This design was run with a modified .lib file in place of the original IHP SG13G2 PDK's. Gate delays, capacitances and power were changed (see the excerpt below), so these are not the results of the original IHP SG13G2. The PDK's .lef, .gds and wire RC files are unchanged.

File: src/rtl/mult_div_unit_if.sv
// Bundles the operand, control and result signals of mult_div_unit.
// master: the issuing side (operands, op, start, mthi/mtlo); slave: the unit itself.
// Ports: data1/data2/op/start/mthi/mtlo toward the unit; hi/lo/busy/done back from it.
interface mult_div_unit_if #(
    parameter int WIDTH = 32
);
    logic [WIDTH-1:0] data1;
    logic [WIDTH-1:0] data2;
    logic [1:0]       op;
    logic             start;
    logic             mthi;
    logic             mtlo;
    logic [WIDTH-1:0] hi;
    logic [WIDTH-1:0] lo;
    logic             busy;
    logic             done;

    modport master (
        output data1, data2, op, start, mthi, mtlo,
        input  hi, lo, busy, done
    );

    modport slave (
        input  data1, data2, op, start, mthi, mtlo,
        output hi, lo, busy, done
    );
endinterface

File: src/rtl/mult_div_unit.sv
// Iterative MIPS-style HI/LO multiply/divide unit (MULT, MULTU, DIV, DIVU, MTHI, MTLO).
// Latency: WIDTH+1 cycles from the accepted start edge to HI/LO update; done pulses one cycle.
// Backpressure: none queued; start/mthi/mtlo are dropped while busy is high.
// Ports: clk, rst (sync, active-low), bus (slave modport: data1, data2, op, start, mthi, mtlo,
//        hi, lo, busy, done).
module mult_div_unit #(
    parameter int WIDTH = 32
) (
    input  logic           clk,
    input  logic           rst,
    mult_div_unit_if.slave bus
);
    localparam int CNT_W = $clog2(WIDTH);

    typedef enum logic [1:0] {
        IDLE = 2'd0,
        CALC = 2'd1,
        FIX  = 2'd2
    } state_t;

    state_t state;
    state_t state_nxt;

    logic [CNT_W-1:0] cnt;
    logic             is_div;
    logic             neg_lo;   // multiply: negate full product; divide: negate quotient
    logic             neg_hi;   // divide: negate remainder
    logic [WIDTH-1:0] opa;      // multiplicand magnitude
    logic [WIDTH-1:0] opb;      // divisor magnitude
    logic [WIDTH-1:0] acc_hi;   // product upper half / partial remainder
    logic [WIDTH-1:0] acc_lo;   // multiplier then product lower half / dividend then quotient
    logic [WIDTH-1:0] hi_r;
    logic [WIDTH-1:0] lo_r;
    logic             done_r;

    // Operand conditioning at launch; op[0]=0 selects the signed variants.
    logic             sign_a;
    logic             sign_b;
    logic [WIDTH-1:0] mag_a;
    logic [WIDTH-1:0] mag_b;
    logic             b_zero;

    always_comb begin
        sign_a = bus.data1[WIDTH-1] & ~bus.op[0];
        sign_b = bus.data2[WIDTH-1] & ~bus.op[0];
        mag_a  = sign_a ? (~bus.data1 + 1'b1) : bus.data1;
        mag_b  = sign_b ? (~bus.data2 + 1'b1) : bus.data2;
        b_zero = (bus.data2 == '0);
    end

    // One radix-2 step of each algorithm; only the one matching is_div is used.
    logic [WIDTH:0] mul_sum;
    logic [WIDTH:0] div_shift;
    logic [WIDTH:0] div_diff;
    logic           div_ge;

    always_comb begin
        mul_sum   = {1'b0, acc_hi} + (acc_lo[0] ? {1'b0, opa} : '0);
        div_shift = {acc_hi, acc_lo[WIDTH-1]};
        div_ge    = (div_shift >= {1'b0, opb});
        div_diff  = div_shift - {1'b0, opb};
    end

    // Sign fix-up applied in FIX. Magnitude of 0x80000000 survives negation unchanged,
    // which is exactly what the overflow case 0x80000000 / -1 needs.
    logic [2*WIDTH-1:0] prod;
    logic [2*WIDTH-1:0] prod_fix;
    logic [WIDTH-1:0]   quo_fix;
    logic [WIDTH-1:0]   rem_fix;

    always_comb begin
        prod     = {acc_hi, acc_lo};
        prod_fix = neg_lo ? (~prod + 1'b1) : prod;
        quo_fix  = neg_lo ? (~acc_lo + 1'b1) : acc_lo;
        rem_fix  = neg_hi ? (~acc_hi + 1'b1) : acc_hi;
    end

    always_ff @(posedge clk) begin
        if (!rst) begin
            state <= IDLE;
        end else begin
            state <= state_nxt;
        end
    end

    always_comb begin
        state_nxt = state;
        case (state)
            IDLE:    if (bus.start) state_nxt = CALC;
            CALC:    if (cnt == CNT_W'(WIDTH-1)) state_nxt = FIX;
            FIX:     state_nxt = IDLE;
            default: state_nxt = IDLE;
        endcase
    end

    always_ff @(posedge clk) begin
        if (!rst) begin
            cnt    <= '0;
            is_div <= 1'b0;
            neg_lo <= 1'b0;
            neg_hi <= 1'b0;
            opa    <= '0;
            opb    <= '0;
            acc_hi <= '0;
            acc_lo <= '0;
            hi_r   <= '0;
            lo_r   <= '0;
            done_r <= 1'b0;
        end else begin
            done_r <= 1'b0;
            case (state)
                IDLE: begin
                    if (bus.start) begin
                        cnt    <= '0;
                        is_div <= bus.op[1];
                        opa    <= mag_a;
                        opb    <= mag_b;
                        acc_hi <= '0;
                        acc_lo <= bus.op[1] ? mag_a : mag_b;
                        // Divide by zero keeps the quotient all ones and lets the
                        // remainder sign restore A exactly.
                        neg_lo <= (sign_a ^ sign_b) & ~(bus.op[1] & b_zero);
                        neg_hi <= sign_a;
                    end else begin
                        if (bus.mthi) hi_r <= bus.data1;
                        if (bus.mtlo) lo_r <= bus.data1;
                    end
                end
                CALC: begin
                    cnt <= cnt + 1'b1;
                    if (is_div) begin
                        acc_hi <= div_ge ? div_diff[WIDTH-1:0] : div_shift[WIDTH-1:0];
                        acc_lo <= {acc_lo[WIDTH-2:0], div_ge};
                    end else begin
                        acc_hi <= mul_sum[WIDTH:1];
                        acc_lo <= {mul_sum[0], acc_lo[WIDTH-1:1]};
                    end
                end
                FIX: begin
                    done_r <= 1'b1;
                    if (is_div) begin
                        hi_r <= rem_fix;
                        lo_r <= quo_fix;
                    end else begin
                        hi_r <= prod_fix[2*WIDTH-1:WIDTH];
                        lo_r <= prod_fix[WIDTH-1:0];
                    end
                end
                default: ;
            endcase
        end
    end

    assign bus.hi   = hi_r;
    assign bus.lo   = lo_r;
    assign bus.busy = (state != IDLE);
    assign bus.done = done_r;
endmodule

File: src/flat_wrapper.sv
// flat-port wrapper written by rule: the top's interface ports become plain ports
module mult_div_unit_flat 
#(
    parameter int WIDTH = 32
)
  (clk, rst, bus_data1, bus_data2, bus_op, bus_start, bus_mthi, bus_mtlo, bus_hi, bus_lo, bus_busy, bus_done);
  mult_div_unit_if #(.WIDTH(WIDTH)) bus_i ();
  input  logic clk;
  input  logic rst;
  input wire logic [$bits(bus_i.data1)-1:0] bus_data1;
  input wire logic [$bits(bus_i.data2)-1:0] bus_data2;
  input wire logic [$bits(bus_i.op)-1:0] bus_op;
  input wire logic [$bits(bus_i.start)-1:0] bus_start;
  input wire logic [$bits(bus_i.mthi)-1:0] bus_mthi;
  input wire logic [$bits(bus_i.mtlo)-1:0] bus_mtlo;
  output wire logic [$bits(bus_i.hi)-1:0] bus_hi;
  output wire logic [$bits(bus_i.lo)-1:0] bus_lo;
  output wire logic [$bits(bus_i.busy)-1:0] bus_busy;
  output wire logic [$bits(bus_i.done)-1:0] bus_done;
  assign bus_i.data1 = bus_data1;
  assign bus_i.data2 = bus_data2;
  assign bus_i.op = bus_op;
  assign bus_i.start = bus_start;
  assign bus_i.mthi = bus_mthi;
  assign bus_i.mtlo = bus_mtlo;
  assign bus_hi = bus_i.hi;
  assign bus_lo = bus_i.lo;
  assign bus_busy = bus_i.busy;
  assign bus_done = bus_i.done;
  mult_div_unit #(.WIDTH(WIDTH)) u_core (.clk(clk), .rst(rst), .bus(bus_i));
endmodule
File: config.mk
export PLATFORM = ihp-sg13g2
export DESIGN_NAME = mult_div_unit_flat
export DESIGN_NICKNAME = d
export VERILOG_FILES = /design/src/rtl/mult_div_unit_if.sv /design/src/rtl/mult_div_unit.sv /design/src/flat_wrapper.sv
export SDC_FILE = /design/constraint.sdc
export NUM_CORES = 1
export LEC_CHECK = 0
export ABC_AREA = 0
export BUFFER_PORTS_ARGS = -buffer_cell sg13g2_buf_2
export CAP_MARGIN = 20
export CORE_MARGIN = 17
export CORE_UTILIZATION = 38
export CTS_BUF_LIST = sg13g2_buf_8
export CTS_CLUSTER_DIAMETER = 150
export DETAILED_ROUTE_END_ITERATION = 8
export LIB_FILES = /design/modified/sg13g2_stdcell_typ_1p20V_25C.lib
export PLACE_DENSITY_LB_ADDON = 0.1
export SYNTH_ARGS = -nofsm -noshare
export SYNTH_HDL_FRONTEND = slang
export SYNTH_SLANG_ARGS = --single-unit
File: constraint.sdc
create_clock -name clk -period 3.7 [get_ports clk]
set_input_delay 0.74 -clock clk [delete_from_list [all_inputs] [get_ports clk]]
set_output_delay 0.74 -clock clk [all_outputs]
set_load 0.005 [all_outputs]
File: ihp-sg13g2_excerpts/config.mk
# Some lines of ihp-sg13g2/config.mk
# A value set with ?= is a default, which the design's own settings replace.
export DONT_USE_CELLS += \
sg13g2_lgcp_1 \
sg13g2_sighold \
sg13g2_slgcp_1 \
sg13g2_dfrbp_2
export IO_PLACER_V ?= Metal2
export IO_PLACER_H ?= Metal3
export CORE_MARGIN ?= 17.5
export PLACE_DENSITY ?= 0.65
export MIN_ROUTING_LAYER    ?= Metal2
export MAX_ROUTING_LAYER    ?= Metal5
File: ihp-sg13g2_excerpts/tech.lef
# Some lines of ihp-sg13g2/lef/sg13g2_tech.lef
LAYER Metal1
  TYPE ROUTING ;
  DIRECTION HORIZONTAL ;
  PITCH 0.42 ;
  WIDTH 0.16 ;
END Metal1
LAYER Metal2
  TYPE ROUTING ;
  DIRECTION VERTICAL ;
  PITCH 0.48 ;
  WIDTH 0.20 ;
END Metal2
LAYER Metal3
  TYPE ROUTING ;
  DIRECTION HORIZONTAL ;
  PITCH 0.42 ;
  WIDTH 0.20 ;
END Metal3
LAYER Metal4
  TYPE ROUTING ;
  DIRECTION VERTICAL ;
  PITCH 0.48 ;
  WIDTH 0.20 ;
END Metal4
LAYER Metal5
  TYPE ROUTING ;
  DIRECTION HORIZONTAL ;
  PITCH 0.42 ;
  WIDTH 0.20 ;
END Metal5
# Some lines of ihp-sg13g2/lef/sg13g2_stdcell.lef
SITE CoreSite
  CLASS CORE ;
  SIZE 0.48 BY 3.78 ;
END CoreSite
File: ihp-sg13g2_excerpts/setRC.tcl
# Some lines of ihp-sg13g2/setRC.tcl
# Resistance in kohm and capacitance in pF, per um of wire. Final timing uses extracted values instead.
set_layer_rc -layer Metal2 -resistance 2.53519E-03 -capacitance 1.69121E-04
set_layer_rc -layer Metal3 -resistance 1.54329E-03 -capacitance 1.82832E-04
set_layer_rc -layer Metal4 -resistance 6.31424E-04 -capacitance 1.66454E-04
set_layer_rc -layer Metal5 -resistance 6.84051E-04 -capacitance 8.57431E-05
set_wire_rc -signal -resistance 2.07259E-03 -capacitance 1.73072E-04
set_wire_rc -clock -resistance 2.48603E-03 -capacitance 1.44812E-04
File: ihp-sg13g2_excerpts/modified/cells.lib
/* modified .lib (not the original values) */
/* Excerpt of the modified library that the flow read. Cells: for some kinds of gate, the type with
   the most instances after synthesis of run 1. It also covers part of the worst setup path after
   synthesis of run 1. Some of that path's arcs have their delay table, with only the index points
   near the path's slews and loads. Where several tables fit an arc's edges, the slowest sets its
   delay; tables that set no delay on this path are left out. Further tables are examples, with
   their first few index points only. Everything else is left out. */
/* /design/modified/sg13g2_stdcell_typ_1p20V_25C.lib (modified) */
library (sg13g2_stdcell_typ_1p20V_25C) {
  delay_model : table_lookup;
  capacitive_load_unit (1,pf);
  leakage_power_unit : "1pW";
  time_unit : "1ns";
  voltage_unit : "1V";
  nom_voltage : 1.2;
  power_lut_template (POWER_7x7ds1) {
    variable_1 : input_transition_time;
    variable_2 : total_output_net_capacitance;
  }
  lu_table_template (TIMING_DELAY_7x7ds1) {
    variable_1 : input_net_transition;
    variable_2 : total_output_net_capacitance;
  }
  power_lut_template (passive_POWER_7x1ds1) {
    variable_1 : input_transition_time;
  }
  cell (sg13g2_a21oi_1) {
    area : 9.072;
    cell_leakage_power : 56.0937;
    pin (Y) {
      direction : "output";
      function : "!((A1*A2)+B1)";
      max_capacitance : 0.3;
    }
    pin (A1) {
      direction : "input";
      capacitance : 0.00313448;
    }
    pin (A2) {
      direction : "input";
      capacitance : 0.00317147;
    }
    pin (B1) {
      direction : "input";
      capacitance : 0.00299342;
    }
  }
  cell (sg13g2_a22oi_1) {
    area : 10.8486;
    pin (Y) {
      direction : "output";
      function : "!((A1*A2)+(B1*B2))";
      max_capacitance : 0.3;
      timing () {
        related_pin : "A2";
        timing_sense : negative_unate;
        timing_type : combinational;
        when : "(A1 * B1)";
        cell_rise (TIMING_DELAY_7x7ds1) {
          index_1 ("0.0186, 0.0966");
          index_2 ("0.001, 0.0234, 0.039");
          values ( \
            "0.0816506, 0.255586, 0.374584", \
            "0.121611, 0.300515, 0.420248" \
          );
        }
      }
    }
    pin (A1) {
      direction : "input";
      capacitance : 0.00322775;
    }
    pin (A2) {
      direction : "input";
      capacitance : 0.00321952;
    }
    pin (B1) {
      direction : "input";
      capacitance : 0.00315938;
    }
    pin (B2) {
      direction : "input";
      capacitance : 0.00313601;
    }
  }
  cell (sg13g2_and2_1) {
    area : 9.072;
    cell_leakage_power : 64.6767;
    pin (X) {
      direction : "output";
      function : "(A*B)";
      max_capacitance : 0.3;
      timing () {
        related_pin : "A";
        timing_sense : positive_unate;
        timing_type : combinational;
        cell_rise (TIMING_DELAY_7x7ds1) {
          index_1 ("0.0186, 0.0966");
          index_2 ("0.001, 0.0234, 0.039");
          values ( \
            "0.0702754, 0.143187, 0.189512", \
            "0.104396, 0.17834, 0.224584" \
          );
        }
      }
    }
    pin (A) {
      direction : "input";
      capacitance : 0.00305107;
    }
    pin (B) {
      direction : "input";
      capacitance : 0.00304334;
    }
  }
  cell (sg13g2_buf_1) {
    area : 7.2576;
    cell_leakage_power : 75.0156;
    pin (X) {
      direction : "output";
      function : "A";
      max_capacitance : 0.3;
    }
    pin (A) {
      direction : "input";
      capacitance : 0.00294241;
    }
  }
  cell (sg13g2_buf_16) {
    area : 45.36;
    pin (X) {
      direction : "output";
      function : "A";
      max_capacitance : 4.8;
      timing () {
        related_pin : "A";
        timing_sense : positive_unate;
        timing_type : combinational;
        cell_rise (TIMING_DELAY_7x7ds1) {
          index_1 ("0.0186, 0.0966, 0.174");
          index_2 ("0.001, 0.3744, 0.624");
          values ( \
            "0.0783574, 0.181919, 0.243604", \
            "0.131054, 0.236286, 0.297842", \
            "0.165236, 0.273291, 0.334573" \
          );
        }
      }
    }
    pin (A) {
      direction : "input";
      capacitance : 0.0221649;
    }
  }
  cell (sg13g2_dfrbpq_1) {
    area : 48.9888;
    cell_leakage_power : 265.468;
    pin (Q) {
      direction : "output";
      function : "IQ";
      max_capacitance : 0.3;
      timing () {
        related_pin : "CLK";
        timing_sense : non_unate;
        timing_type : rising_edge;
        cell_fall (TIMING_DELAY_7x7ds1) {
          index_1 ("0.0186, 0.0966");
          index_2 ("0.001, 0.0234, 0.039");
          values ( \
            "0.155828, 0.211209, 0.246168", \
            "0.193813, 0.249322, 0.284419" \
          );
        }
      }
    }
    pin (CLK) {
      direction : "input";
      capacitance : 0.00329592;
      internal_power () {
        rise_power (passive_POWER_7x1ds1) {
          index_1 ("0.0186, 0.0966, 0.174");
          values ( \
            "0.0106049, 0.0102341, 0.0102594" \
          );
        }
      }
    }
    pin (D) {
      direction : "input";
      capacitance : 0.00168935;
    }
    pin (RESET_B) {
      direction : "input";
      capacitance : 0.00605313;
    }
    ff (IQ,IQN) {
      clear : "RESET_B'";
      clocked_on : "CLK";
      next_state : "D";
    }
  }
  cell (sg13g2_inv_1) {
    area : 5.4432;
    cell_leakage_power : 36.5419;
    pin (Y) {
      direction : "output";
      function : "!(A)";
      max_capacitance : 0.3;
      timing () {
        related_pin : "A";
        timing_sense : negative_unate;
        timing_type : combinational;
        cell_rise (TIMING_DELAY_7x7ds1) {
          index_1 ("0.0186, 0.0966, 0.174");
          index_2 ("0.001, 0.0234, 0.039");
          values ( \
            "0.0224155, 0.0925376, 0.139669", \
            "0.0434184, 0.138843, 0.187853", \
            "0.0539106, 0.175523, 0.230248" \
          );
        }
      }
    }
    pin (A) {
      direction : "input";
      capacitance : 0.00375636;
    }
  }
  cell (sg13g2_mux2_1) {
    area : 18.144;
    cell_leakage_power : 165.047;
    pin (X) {
      direction : "output";
      function : "(!S*A0)+(S*A1)";
      max_capacitance : 0.3;
      timing () {
        related_pin : "A0";
        timing_sense : positive_unate;
        timing_type : combinational;
        cell_rise (TIMING_DELAY_7x7ds1) {
          index_1 ("0.0186, 0.0966");
          index_2 ("0.001, 0.0234");
          values ( \
            "0.093315, 0.176728", \
            "0.135262, 0.219067" \
          );
        }
      }
    }
    pin (A0) {
      direction : "input";
      capacitance : 0.00358691;
    }
    pin (A1) {
      direction : "input";
      capacitance : 0.00372115;
    }
    pin (S) {
      direction : "input";
      capacitance : 0.0065149;
    }
  }
  cell (sg13g2_nand2_1) {
    area : 7.2576;
    cell_leakage_power : 37.373;
    pin (Y) {
      direction : "output";
      function : "!(A*B)";
      max_capacitance : 0.3;
    }
    pin (A) {
      direction : "input";
      capacitance : 0.00265506;
    }
    pin (B) {
      direction : "input";
      capacitance : 0.00273987;
    }
  }
  cell (sg13g2_nand3_1) {
    area : 9.072;
    pin (Y) {
      direction : "output";
      function : "!(A*B*C)";
      max_capacitance : 0.3;
      timing () {
        related_pin : "A";
        timing_sense : negative_unate;
        timing_type : combinational;
        cell_fall (TIMING_DELAY_7x7ds1) {
          index_1 ("0.0186, 0.0966");
          index_2 ("0.001, 0.0234");
          values ( \
            "0.0382188, 0.156811", \
            "0.0603959, 0.18886" \
          );
        }
      }
    }
    pin (A) {
      direction : "input";
      capacitance : 0.00264939;
    }
    pin (B) {
      direction : "input";
      capacitance : 0.00276873;
    }
    pin (C) {
      direction : "input";
      capacitance : 0.00274084;
    }
  }
  cell (sg13g2_nor2_1) {
    area : 7.2576;
    cell_leakage_power : 33.9986;
    pin (Y) {
      direction : "output";
      function : "!(A+B)";
      max_capacitance : 0.3;
    }
    pin (A) {
      direction : "input";
      capacitance : 0.00328393;
    }
    pin (B) {
      direction : "input";
      capacitance : 0.00315258;
    }
  }
  cell (sg13g2_nor2b_2) {
    area : 12.7008;
    pin (Y) {
      direction : "output";
      function : "!(A+!B_N)";
      max_capacitance : 0.6;
      timing () {
        related_pin : "B_N";
        timing_sense : positive_unate;
        timing_type : combinational;
        cell_fall (TIMING_DELAY_7x7ds1) {
          index_1 ("0.0186, 0.0966, 0.174");
          index_2 ("0.001, 0.0468, 0.078");
          values ( \
            "0.0602427, 0.111608, 0.142679", \
            "0.0918824, 0.144151, 0.17528", \
            "0.113075, 0.166543, 0.197751" \
          );
        }
      }
    }
    pin (A) {
      direction : "input";
      capacitance : 0.00612538;
    }
    pin (B_N) {
      direction : "input";
      capacitance : 0.00289491;
    }
  }
  cell (sg13g2_o21ai_1) {
    area : 9.072;
    cell_leakage_power : 74.7176;
    pin (Y) {
      direction : "output";
      function : "!((A1+A2)*B1)";
      max_capacitance : 0.3;
      timing () {
        related_pin : "A2";
        timing_sense : negative_unate;
        timing_type : combinational;
        cell_rise (TIMING_DELAY_7x7ds1) {
          index_1 ("0.0186, 0.0966");
          index_2 ("0.001, 0.0234");
          values ( \
            "0.0631625, 0.233673", \
            "0.0949292, 0.272151" \
          );
        }
      }
      internal_power () {
        related_pin : "B1";
        rise_power (POWER_7x7ds1) {
          index_1 ("0.0186, 0.0966");
          index_2 ("0.001, 0.0234, 0.039");
          values ( \
            "0.00146722, 0.00191215, 0.00190555", \
            "0.00133435, 0.00170767, 0.00174143" \
          );
        }
      }
    }
    pin (A1) {
      direction : "input";
      capacitance : 0.00411329;
    }
    pin (A2) {
      direction : "input";
      capacitance : 0.00407553;
    }
    pin (B1) {
      direction : "input";
      capacitance : 0.00391575;
    }
  }
  cell (sg13g2_or2_1) {
    area : 9.072;
    cell_leakage_power : 80.4265;
    pin (X) {
      direction : "output";
      function : "(A+B)";
      max_capacitance : 0.3;
    }
    pin (A) {
      direction : "input";
      capacitance : 0.002765;
    }
    pin (B) {
      direction : "input";
      capacitance : 0.00257277;
    }
  }
  cell (sg13g2_or4_1) {
    area : 14.5152;
    pin (X) {
      direction : "output";
      function : "(A+B+C+D)";
      max_capacitance : 0.3;
      timing () {
        related_pin : "C";
        timing_sense : positive_unate;
        timing_type : combinational;
        cell_fall (TIMING_DELAY_7x7ds1) {
          index_1 ("0.0186, 0.0966");
          index_2 ("0.001, 0.0234");
          values ( \
            "0.187849, 0.285751", \
            "0.216807, 0.315432" \
          );
        }
      }
    }
    pin (A) {
      direction : "input";
      capacitance : 0.00289839;
    }
    pin (B) {
      direction : "input";
      capacitance : 0.00279681;
    }
    pin (C) {
      direction : "input";
      capacitance : 0.00276012;
    }
    pin (D) {
      direction : "input";
      capacitance : 0.00266816;
    }
  }
  cell (sg13g2_tiehi) {
    area : 7.2576;
    cell_leakage_power : 40.6463;
    pin (L_HI) {
      direction : "output";
      function : "1";
    }
  }
  cell (sg13g2_xnor2_1) {
    area : 14.5152;
    cell_leakage_power : 130.494;
    pin (Y) {
      direction : "output";
      function : "!(A^B)";
      max_capacitance : 0.3;
      timing () {
        related_pin : "B";
        timing_sense : positive_unate;
        timing_type : combinational;
        when : "A";
        cell_fall (TIMING_DELAY_7x7ds1) {
          index_1 ("0.0186, 0.0966, 0.174");
          index_2 ("0.001, 0.0234");
          values ( \
            "0.0683429, 0.15503", \
            "0.0987601, 0.18774", \
            "0.118511, 0.20859" \
          );
        }
      }
      internal_power () {
        related_pin : "B";
        rise_power (POWER_7x7ds1) {
          index_1 ("0.0186, 0.0966, 0.174");
          index_2 ("0.001, 0.0234");
          values ( \
            "0.00620463, 0.00617885", \
            "0.00594163, 0.00606459", \
            "0.00594598, 0.00607547" \
          );
        }
      }
    }
    pin (A) {
      direction : "input";
      capacitance : 0.00545314;
    }
    pin (B) {
      direction : "input";
      capacitance : 0.00493566;
    }
  }
}
(results with the modified .lib)
* Use of the excerpt's cells after synthesis of run 1
Cells by type:
- o21ai_1 | count 297, total area 2694.4 sq um
- nand2_1 | count 281, total area 2039.4 sq um
- nor2_1 | count 236, total area 1712.8 sq um
- buf_1 | count 225, total area 1633.0 sq um
- dfrbpq_1 | count 203, total area 9944.7 sq um
- a21oi_1 | count 176, total area 1596.7 sq um
- xnor2_1 | count 148, total area 2148.2 sq um
- inv_1 | count 81, total area 440.9 sq um
- mux2_1 | count 76, total area 1378.9 sq um
- nand3_1 | count 71, total area 644.1 sq um
- a22oi_1 | count 54, total area 585.8 sq um
- and2_1 | count 38, total area 344.7 sq um
- or2_1 | count 33, total area 299.4 sq um
- or4_1 | count 7, total area 101.6 sq um
- buf_16 | count 4, total area 181.4 sq um
- nor2b_2 | count 2, total area 25.4 sq um
- tiehi | count 1, total area 7.3 sq um
- types not in the excerpt (21) | count 491, total area 5775.2 sq um
- total | count 2424, total area 31554.0 sq um

* Worst setup path after synthesis of run 1, arc by arc
No wires, ideal clock.
Start of the path: path type register to register, launch clock arrival 0.0000 ns
Arc by arc:
- dfrbpq_1 | arc CLK -> Q, edge in and out rise -> fall, slew at the input 0.0000 ns, fanout 1, load 0.0218 pF, cell delay 0.1982 ns, arrival at the output 0.1982 ns
- buf_16 | arc A -> X, edge in and out fall -> fall, slew at the input 0.0748 ns, fanout 9, load 0.0304 pF, cell delay 0.1332 ns, arrival at the output 0.3313 ns
- nor2b_2 | arc B_N -> Y, edge in and out fall -> fall, slew at the input 0.0330 ns, fanout 2, load 0.0058 pF, cell delay 0.0714 ns, arrival at the output 0.4028 ns
- or4_1 | arc C -> X, edge in and out fall -> fall, slew at the input 0.0234 ns, fanout 1, load 0.0058 pF, cell delay 0.2108 ns, arrival at the output 0.6136 ns
- nor3_2 | arc C -> Y, edge in and out fall -> rise, slew at the input 0.0578 ns, fanout 1, load 0.0064 pF, cell delay 0.0712 ns, arrival at the output 0.6848 ns
- a21oi_2 | arc A2 -> Y, edge in and out rise -> fall, slew at the input 0.0706 ns, fanout 6, load 0.0191 pF, cell delay 0.1335 ns, arrival at the output 0.8182 ns
- a221oi_1 | arc A2 -> Y, edge in and out fall -> rise, slew at the input 0.1033 ns, fanout 1, load 0.0050 pF, cell delay 0.2484 ns, arrival at the output 1.0666 ns
- buf_4 | arc A -> X, edge in and out rise -> rise, slew at the input 0.1790 ns, fanout 4, load 0.0150 pF, cell delay 0.2177 ns, arrival at the output 1.2843 ns
- o21ai_1 | arc A1 -> Y, edge in and out rise -> fall, slew at the input 0.0558 ns, fanout 4, load 0.0119 pF, cell delay 0.1159 ns, arrival at the output 1.4002 ns
- a22oi_1 | arc B1 -> Y, edge in and out fall -> rise, slew at the input 0.1008 ns, fanout 1, load 0.0050 pF, cell delay 0.1510 ns, arrival at the output 1.5512 ns
- buf_4 | arc A -> X, edge in and out rise -> rise, slew at the input 0.1228 ns, fanout 6, load 0.0240 pF, cell delay 0.1985 ns, arrival at the output 1.7497 ns
- o21ai_1 | arc A1 -> Y, edge in and out rise -> fall, slew at the input 0.0630 ns, fanout 1, load 0.0110 pF, cell delay 0.1144 ns, arrival at the output 1.8641 ns
- buf_8 | arc A -> X, edge in and out fall -> fall, slew at the input 0.0926 ns, fanout 8, load 0.0247 pF, cell delay 0.1495 ns, arrival at the output 2.0136 ns
- a22oi_1 | arc A2 -> Y, edge in and out fall -> rise, slew at the input 0.0381 ns, fanout 1, load 0.0113 pF, cell delay 0.1724 ns, arrival at the output 2.1860 ns
- buf_8 | arc A -> X, edge in and out rise -> rise, slew at the input 0.1805 ns, fanout 9, load 0.0746 pF, cell delay 0.2098 ns, arrival at the output 2.3958 ns
- buf_16 | arc A -> X, edge in and out rise -> rise, slew at the input 0.0781 ns, fanout 10, load 0.0355 pF, cell delay 0.1282 ns, arrival at the output 2.5240 ns
- nand3_1 | arc A -> Y, edge in and out rise -> fall, slew at the input 0.0357 ns, fanout 1, load 0.0049 pF, cell delay 0.0642 ns, arrival at the output 2.5882 ns
- xnor2_1 | arc B -> Y, edge in and out fall -> fall, slew at the input 0.0602 ns, fanout 1, load 0.0038 pF, cell delay 0.0957 ns, arrival at the output 2.6839 ns
- o21ai_1 | arc A2 -> Y, edge in and out fall -> rise, slew at the input 0.0487 ns, fanout 1, load 0.0017 pF, cell delay 0.0807 ns, arrival at the output 2.7646 ns
End of the path: data arrival time 2.7646 ns, data required time 3.5647 ns, setup slack 0.8001 ns

(results with the modified .lib)
==> run metrics, run 1 <==
Synth area leaders=dfrbpq_1, o21ai_1, xnor2_1, nand2_1, nor2_1; WL final=94.0 mm; DR WL Metal4=between 5 and 6 mm; largest area contributor in the netlist=dfrbpq_1; Post-synth top flop=dfrbpq_1; CTS Hold Bufs=0; Skew-Pair Late Insertion Delay=just under 0.5 ns; Row Count=between 70 and 80; area post-placement=33,500 µm²; P per Cell Area=171 nW/µm²; Avg Vias per Cell=~6.5; Clk pin slew, worst setup/hold paths=0.06 ns; Tcrit/Tclk final=around nine tenths; post-CTS setup buffers=0; Slew headroom=between 60 and 70%; fraction of layout instances using a drive strength above 1=under 10%; Initial Util=around two fifths; Routed Antenna Nets=0; Switch Pwr=1.57 mW; fill count=approximately 5,400; CTS Root Buffer Type=buf_8; detailed-router iteration count before antenna repair=5; overall power=~5.9 mW; H-tree Lvls=2; GPL Wtd Cong=0.570; Hold WC Path Type=reg2reg; Multi-input gate area=~19,000 µm²; antenna cells=0; Final min period=between 3 and 4 ns; Int Power=between 4 and 5 mW; port bufs=136; Comb pwr share=~20%; main combinational cell family by area after synthesis=simple AND/OR/NAND/NOR gates; most used cell, CP=a221oi_1; DRC=0; Num CTS Buffers=31; post-synthesis sequential area ratio=a little under a third; antenna violations before repair=0; Nets=about 2,800; core area=81,500 µm²; Clock power frac=26.7%; die height=roughly 320 µm; max_cap viols=0; Post-Syn Area per Cell=around 13 µm²; peak supply drop=roughly 0.0077 V; kind of critical path=reg2reg; P&R area growth vs syn=8.61%; #FFs+latches synth=slightly above 200; Synth Instances=2,424; TNS Setup=0 ns; Worst EP required=4.07 ns; Synth Warn #=1; clock skew=roughly 0.031 ns; worst-path fanout max=8; Leak Pwr=approximately 2100 nW; TritonCTS clock tree=built; pins over their fanout limit=0; crit path max-delay cell type=a221oi_1; Metal3 WL post-DR=about 42 mm; total clock sinks=roughly 200; vias in the first global route=roughly 18,000; compound-cell area share of the yosys netlist=18.7%; Final Instance Area=around 34,000 µm²; CP Capture Type=register; critical path's top delay family=compound AO/OA/AOI/OAI gates; max layer used=Metal5; outcome=completed; clock tree buffer depth=3; register area=9940 µm²; Worst path max stage delay=roughly 0.42 ns; total gr overflow=0; via count=around 18,000; crit path cell chain=buf_1 -> nor2_1 -> nor2_1 -> a21oi_1 -> a221oi_1 -> a221oi_1 -> a221oi_1 -> o21ai_1 -> and2_1 -> a221oi_1 -> nand4_1 -> a221oi_1 -> a21o_1; fmax=302 MHz; DR iter-0 viols=1,225; largest net degree at the start of global routing=9; all-layer global routing usage=between 10% and 20%; dpl hpwl=a little under 80 mm; WP data arrival=between 3 and 4 ns; # IOs=around 140; CP bufs+invs=1; Startpoint Class=register; final number of setup-violating endpoints=0; CTS resizes=0; Horiz. Die Dim=between 300 and 400 µm; unique cell type count in the Yosys netlist=38; Pins Over Slew Limit=0; post-synthesis simple-gate area fraction=between 20% and 30%; die area=104,000 µm²; n_taps=0; RSZ-0062 raised after global routing=false; xor/xnor share of the synthesized area=about 10%; Worst Max-Slew Pin Slew=0.853 ns; wl on Metal2=about 46 mm; switching fraction of total power=between 20% and 30%; Yosys top cell area share=31.5%; Final Hold Vio Count=0; first-pass GRT wire length=136 mm; mux cell area share after synthesis=4.37%; routed len/inst=34.3 µm; sequential fraction of design power=between 50% and 60%; Post-Syn Area=approximately 32,000 µm²
==> logic make-up after synthesis <==
logic type / after synthesis
AO/OA/AOI/OAI: 600
XOR/XNOR: 219
buffers and inverters: 366
flip-flops: 203
multiplexers: 76
other: 1
AND/OR/NAND/NOR: 959
==> layout make-up <==
type	instances	share of cell area, %
multi-input combinational	1854	54.3
inverter	86	1.39
tie	203	4.30
clock buffer	33	2.27
clock inverter	1	0.0318
sequential	203	29.0
timing repair buffer	363	8.73
==> cells in the mapped netlist (38+ instances only) <==
master and number:
a21oi_1 176, a221oi_1 47, a22oi_1 54, and2_1 38
buf_1 225, dfrbpq_1 203, inv_1 81, mux2_1 76
nand2_1 281, nand2b_1 47, nand3_1 71, nor2_1 236
nor3_1 95, o21ai_1 297, xnor2_1 148, xor2_1 71
==> sequential cells by signal, indices dropped and copies added, names as in the netlist <==
name	count
u_core.state	2
u_core.cnt	5
u_core.neg_lo	1
u_core.neg_hi	1
u_core.opa	32
u_core.acc_lo	32
u_core.opb	32
u_core.bus.done	1
u_core.bus.lo	32
u_core.acc_hi	32
u_core.is_div	1
u_core.bus.hi	32
==> worst register-to-register path, stage delays in order (launching register included) <==
cell and delay, ns:
dfrbpq_1 0.29, buf_1 0.27, nor2_1 0.08, nor2_1 0.06, a21oi_1 0.10, a221oi_1 0.42
a221oi_1 0.41, a221oi_1 0.40, o21ai_1 0.22, and2_1 0.12, a221oi_1 0.28, nand4_1 0.16
a221oi_1 0.24, a21o_1 0.16
==> power by group through the flow <==
stage	Combinational, mW	Clock [mW]	Sequential [mW]
detailed placement	1.15	0	3.19
global route	1.28	1.67	3.16
finish	1.16	1.57	3.14
CTS	1.15	1.58	3.14
global placement	1.14	0	3.19
floorplan	0.878	0	3.08
==> cell usage in the layout (no fill, tap or decap), drive strengths merged, types with 76 or more instances in the layout <==
master,netlist,final
o21ai,297,297
inv,86,87
nand2,282,282
dfrbpq,203,203
xnor2,148,148
buf,280,396
a21oi,181,181
nor3,97,97
nor2,239,239
tiehi,1,203
mux2,76,76
==> per-stage QoR <==
stage               std cells  setup slack (ns)  util, %  hold slack [ns]
finish                   2743             0.387     42.0            0.309
global route             2743            0.0724     42.0            0.327
CTS                      2743             0.405     42.0            0.310
detailed placement       2709             0.377     41.1            0.294
global placement         2708             0.404     41.1            0.288
floorplan                2626             0.800        -            0.269
==> metal layers <==
metal,track usage (%),vias up
Metal1,-,8804
Metal2,28.0,8386
Metal3,19.2,603
Metal4,0.664,14
Metal5,0,-
==> path summary, 6_finish.rpt <==
path | from | to | slack, ns | cells after the start
min reg2reg | u_core.opa[30] | u_core.opa[30] | 0.31 | 2
max | u_core.acc_hi[9] | u_core.acc_hi[31] | 0.39 | 13
min | u_core.opa[30] | u_core.opa[30] | 0.31 | 2
max reg2reg | u_core.acc_hi[9] | u_core.acc_hi[31] | 0.39 | 13
No activity file was read; power rests on OpenSTA's default activity.
==> inputs of run 2 (changes only) <==
--- a/config.mk
+++ b/config.mk
@@ -9,7 +9,7 @@
 export BUFFER_PORTS_ARGS = -buffer_cell sg13g2_buf_2
 export CAP_MARGIN = 20
 export CORE_MARGIN = 17
-export CORE_UTILIZATION = 38
+export CORE_UTILIZATION = 55
 export CTS_BUF_LIST = sg13g2_buf_8
 export CTS_CLUSTER_DIAMETER = 150
 export DETAILED_ROUTE_END_ITERATION = 8
(results with the modified .lib)
==> run metrics, run 2 (synthesis gave the netlist of run 1 again) <==
CTS Root Buffer Type=buf_8; # IOs=137 (unchanged); die area=74,800 µm² (-28%); detailed-router iteration count before antenna repair=5 (unchanged); dpl hpwl=71.3 mm (-9.3%); H-tree Lvls=2 (unchanged); Row Count=62 (-17%); Worst path max stage delay=0.38 ns (-0.04 ns); Initial Util=56.3% (+18 points); worst hold start=u_core.opb[6]; WL final=85.6 mm (-9.0%); CTS resizes=0 (unchanged); antenna cells=0 (unchanged); crit path max-delay cell type=a221oi_1; most used cell, CP=a221oi_1; port bufs=136 (unchanged); max_cap viols=0 (unchanged); overall power=5.80 mW (-1.1%); clock skew=0.0259 ns (-0.00535 ns); Horiz. Die Dim=274 µm (-15%); first-pass GRT wire length=126 mm (-7.8%); RSZ-0062 raised after global routing=false; vias in the first global route=17,000 (-2.8%); outcome=completed; CP bufs+invs=2 (+1); crit path cell chain=buf_1 -> buf_1 -> a21oi_1 -> or3_1 -> nor3_1 -> a221oi_1 -> a221oi_1 -> o21ai_1 -> and2_1 -> a221oi_1 -> nand4_1 -> a221oi_1 -> a21o_1; Avg Vias per Cell=6.63 (+2.1%); Clk pin slew, worst setup/hold paths=0.05 ns (about the same); final number of setup-violating endpoints=0 (unchanged); Slew headroom=69.9% (+3.9 points); DR iter-0 viols=1,647 (+34%); Startpoint Class=register; P&R area growth vs syn=8.34%; Pins Over Slew Limit=0 (unchanged); total gr overflow=0 (unchanged); worst-path fanout max=8 (unchanged); core area=56,000 µm² (-31%); GPL Wtd Cong=0.590 (+3.5%); most common cell after layout, fill and taps aside=o21ai_1; n_taps=0 (unchanged); Worst Max-Slew Pin Slew=0.756 ns (-0.0970 ns); kind of critical path=reg2reg; most frequent cells in the layout=o21ai_1, nand2_1, nor2_1; CTS Hold Bufs=0 (unchanged); pins over their fanout limit=0 (unchanged); peak supply drop=0.00440 V (-43%); fraction of layout instances using a drive strength above 1=7.34% (-0.39 points); TNS Setup=0 ns (unchanged); Routed Antenna Nets=0 (unchanged); post-CTS setup buffers=0 (unchanged); critical path's top delay family=compound AO/OA/AOI/OAI gates; fmax=296 MHz (-1.9%); r2r setup slk=0.32 ns (-0.07 ns); largest net degree at the start of global routing=9 (unchanged); DRC=0 (unchanged); routed len/inst=31.2 µm (-8.8%); Worst EP required=4.02 ns (-0.05 ns); Final min period=3.38 ns (+0.0659 ns); total clock sinks=203 (unchanged); worst setup path startpoint=u_core.acc_lo[0]; antenna violations before repair=0 (unchanged); Num CTS Buffers=31 (unchanged); die height=274 µm (-15%); P per Cell Area=170 nW/µm² (-0.89%); Skew-Pair Late Insertion Delay=0.46 ns (-0.03 ns); via count=18,200 (+2.0%); all-layer global routing usage=14.6% (+2.9 points); Crit Reg-Reg Startpoint=u_core.acc_lo[0]; Leak Pwr=992 nW (-52%); Nets=2,808 (-0.18%); Final Hold Vio Count=0 (unchanged); CP Capture Type=register; clock tree buffer depth=3 (unchanged); WP data arrival=3.70 ns (+0.02 ns); Tcrit/Tclk final=91.3% (+1.8 points); TritonCTS clock tree=built; Hold WC Path Type=reg2reg
-- run 2: tightest hold or removal path, stage by stage, from the launching register on --
cell and delay, ns:
dfrbpq_1 0.20, nand2_1 0.03, o21ai_1 0.04
-- run 2: cell type report --
| type | instances | area [µm²] |
|---|---|---|
| Clock buffer | 33 | 778 |
| Clock inverter | 2 | 16.3 |
| Fill cell | 3162 | 21800 |
| Inverter | 86 | 477 |
| Multi-Input combinational cell | 1854 | 18600 |
| Sequential cell | 203 | 9940 |
| Tie cell | 203 | 1470 |
| Timing Repair Buffer | 358 | 2900 |
-- run 2: where the power goes --
part	switching (mW)	internal, mW
logic	0.692	0.433
registers	0.139	3.00
clock network	0.683	0.853
-- run 2: metrics by stage --
| step | instance area (µm²) | setup slack (ns) | utilization, % | hold WS [ns] | std cells |
|---|---|---|---|---|---|
| after floorplan | 33000 | 0.800 | - | 0.269 | 2626 |
| after global placement | 33400 | 0.315 | 59.6 | 0.280 | 2704 |
| after detailed placement | 33400 | 0.253 | 59.6 | 0.290 | 2704 |
| after CTS | 34200 | 0.414 | 61.0 | 0.304 | 2739 |
| after global routing | 34200 | 0.123 | 61.0 | 0.332 | 2739 |
| final | 34200 | 0.321 | 61.0 | 0.308 | 2739 |
-- run 2: path summary, 6_finish.rpt --
check,depth (start not counted),endpoint
min,2,u_core.opb[6]
max reg2reg,13,u_core.acc_hi[31]
min reg2reg,2,u_core.opb[6]
max,13,u_core.acc_hi[31]
-- run 2: per-layer routing --
layer / vias to the layer above / track usage [%] / routed length (µm)
Metal1: 8777 / - / -
Metal4: 32 / 1.07 / 7030
Metal5: - / 0.0232 / 134
Metal2: 8414 / 35.3 / 40400
Metal3: 940 / 23.3 / 38100
==> inputs of run 3 (changes only) <==
==> constraint.sdc (replaced) <==
create_clock -name clk -period 3.45 [get_ports clk]
set_input_delay 0.69 -clock clk [delete_from_list [all_inputs] [get_ports clk]]
set_output_delay 0.69 -clock clk [all_outputs]
set_load 0.005 [all_outputs]
(results with the modified .lib)
==> run metrics, run 3 (synthesis gave the netlist of run 1 again) <==
outcome=completed; WHS Endpoint=u_core.bus.hi[25]; CTS Hold Bufs=0 (unchanged); max_cap viols=0 (unchanged); total gr overflow=0 (unchanged); all-layer global routing usage=14.7% (+0.087 points); Skew-Pair Late Insertion Delay=0.47 ns (about the same); clock tree buffer depth=3 (unchanged); most used cell, CP=a221oi_1; pins over their fanout limit=0 (unchanged); Horiz. Die Dim=274 µm (unchanged); WL final=85.7 mm (+0.14%); Pins Over Slew Limit=0 (unchanged); antenna violations before repair=0 (unchanged); P&R area growth vs syn=8.84%; Worst path max stage delay=0.51 ns (+0.13 ns); Avg Vias per Cell=6.60 (-0.48%); Worst EP required=3.79 ns (-0.23 ns); crit path cell chain=buf_1 -> a21oi_1 -> a21oi_1 -> nor4_1 -> nor2_2 -> a221oi_1 -> a221oi_1 -> o21ai_1 -> and4_1 -> a221oi_1 -> and2_1 -> mux2_1 -> nand3_1; Crit Reg-Reg Startpoint=u_core.acc_lo[0]; most common cell after layout, fill and taps aside=o21ai_1; worst-path fanout max=8 (unchanged); Hold WC Path Type=reg2reg; worst hold start=u_core.bus.hi[25]; final number of setup-violating endpoints=0 (unchanged); largest net degree at the start of global routing=9 (unchanged); Slew headroom=69.2% (-0.62 points); RSZ-0062 raised after global routing=false; Tcrit/Tclk final=92.4% (+1.0 points); most frequent cells in the layout=o21ai_1, nand2_1, nor2_1; WP data arrival=3.53 ns (-0.17 ns); port bufs=136 (unchanged); antenna cells=0 (unchanged); DR iter-0 viols=1,450 (-12%); fmax=314 MHz (+6.0%); Clk pin slew, worst setup/hold paths=0.06 ns (about the same); Metal3 WL post-DR=38.7 mm (+1.7%); wl on Metal2=40.5 mm (+0.38%); DRC=0 (unchanged); peak supply drop=0.00490 V (+12%); vias in the first global route=17,300 (+1.4%); r2r setup slk=0.26 ns (-0.06 ns); CP Capture Type=register; TNS Setup=0 ns (unchanged); FF-to-FF path depth=13 (unchanged); max layer used=Metal5; crit path max-delay cell type=a221oi_1; kind of critical path=reg2reg; Leak Pwr=987 nW (-0.52%); Num CTS Buffers=31 (unchanged); first-pass GRT wire length=126 mm (+0.30%); Initial Util=56.3% (unchanged); die area=74,800 µm² (unchanged); GPL Wtd Cong=0.586 (-0.75%); P per Cell Area=182 nW/µm² (+6.9%); total clock sinks=203 (unchanged); H-tree Lvls=2 (unchanged); post-CTS setup buffers=0 (unchanged); Worst Max-Slew Pin Slew=0.771 ns (+0.0157 ns); # IOs=137 (unchanged); Reg-to-Reg End=u_core.acc_hi[29]; Row Count=62 (unchanged); Startpoint Class=register; routed len/inst=31.1 µm (-0.48%); Routed Antenna Nets=0 (unchanged); dpl hpwl=71.2 mm (-0.10%); Hold Crit Depth=2 (unchanged); TritonCTS clock tree=built; CTS resizes=0 (unchanged); Final min period=3.19 ns (-0.192 ns); DR WL Metal4=6.34 mm (-9.8%); Nets=2,826 (+0.64%); detailed-router iteration count before antenna repair=4 (-1); via count=18,200 (+0.14%); core area=56,000 µm² (unchanged); overall power=6.24 mW (+7.4%); CTS Root Buffer Type=buf_8; clock skew=0.0244 ns (-0.00156 ns); Final Hold Vio Count=0 (unchanged); die height=274 µm (unchanged); fraction of layout instances using a drive strength above 1=7.73% (+0.39 points); n_taps=0 (unchanged)
-- run 3: layer usage --
metal / global-route usage [%] / vias to the layer above
Metal5: 0 / -
Metal4: 0.965 / 10
Metal3: 24.0 / 825
Metal2: 35.1 / 8528
Metal1: - / 8825
-- run 3: report_power, final --
part	switching (mW)	internal (mW)
logic	0.750	0.470
registers	0.145	3.22
clock network	0.735	0.914
-- run 3: per-stage QoR --
step	area, µm²	cells	setup slack [ns]	utilization (%)	hold slack, ns
3_5_place_dp	33600	2722	0.240	59.9	0.295
5_1_grt	34300	2756	0.0299	61.3	0.334
2_1_floorplan	33000	2626	0.550	-	0.269
3_3_place_gp	33600	2722	0.305	59.9	0.293
4_1_cts	34300	2756	0.272	61.3	0.311
6_report	34300	2756	0.263	61.3	0.311
-- run 3: critical path, delay by kind of cell, from the launching register on --
family                 cells  cell delay [ns]
AOI/OAI and AO/OA          6             1.58
buffers and inverters      1             0.23
DFF                        1             0.24
muxes                      1             0.17
and+or+nand+nor            5             0.84
-- run 3: cell type report --
cell class / instances / area, µm²
multi-input combinational: 1854 / 18600
clock buffer: 33 / 778
clock inverter: 1 / 10.9
fill: 3161 / 21700
timing repair buffer: 376 / 3060
inverter: 86 / 477
sequential: 203 / 9940
tie: 203 / 1470
-- run 3: worst max path at each step --
| stage | slack [ns] | from | to | cells after the start |
|---|---|---|---|---|
| global route | 0.03 | u_core.acc_hi[7] | u_core.acc_hi[24] | 14 |
| detailed placement | 0.24 | bus_data2[0] | u_core.acc_lo[31] | 13 |
| finish | 0.26 | u_core.acc_lo[0] | u_core.acc_hi[29] | 13 |
| floorplan | 0.55 | u_core.acc_hi[3] | u_core.acc_hi[12] | 18 |
| global placement | 0.31 | bus_data2[0] | u_core.acc_lo[31] | 13 |
| CTS | 0.27 | u_core.acc_lo[0] | u_core.acc_hi[31] | 13 |
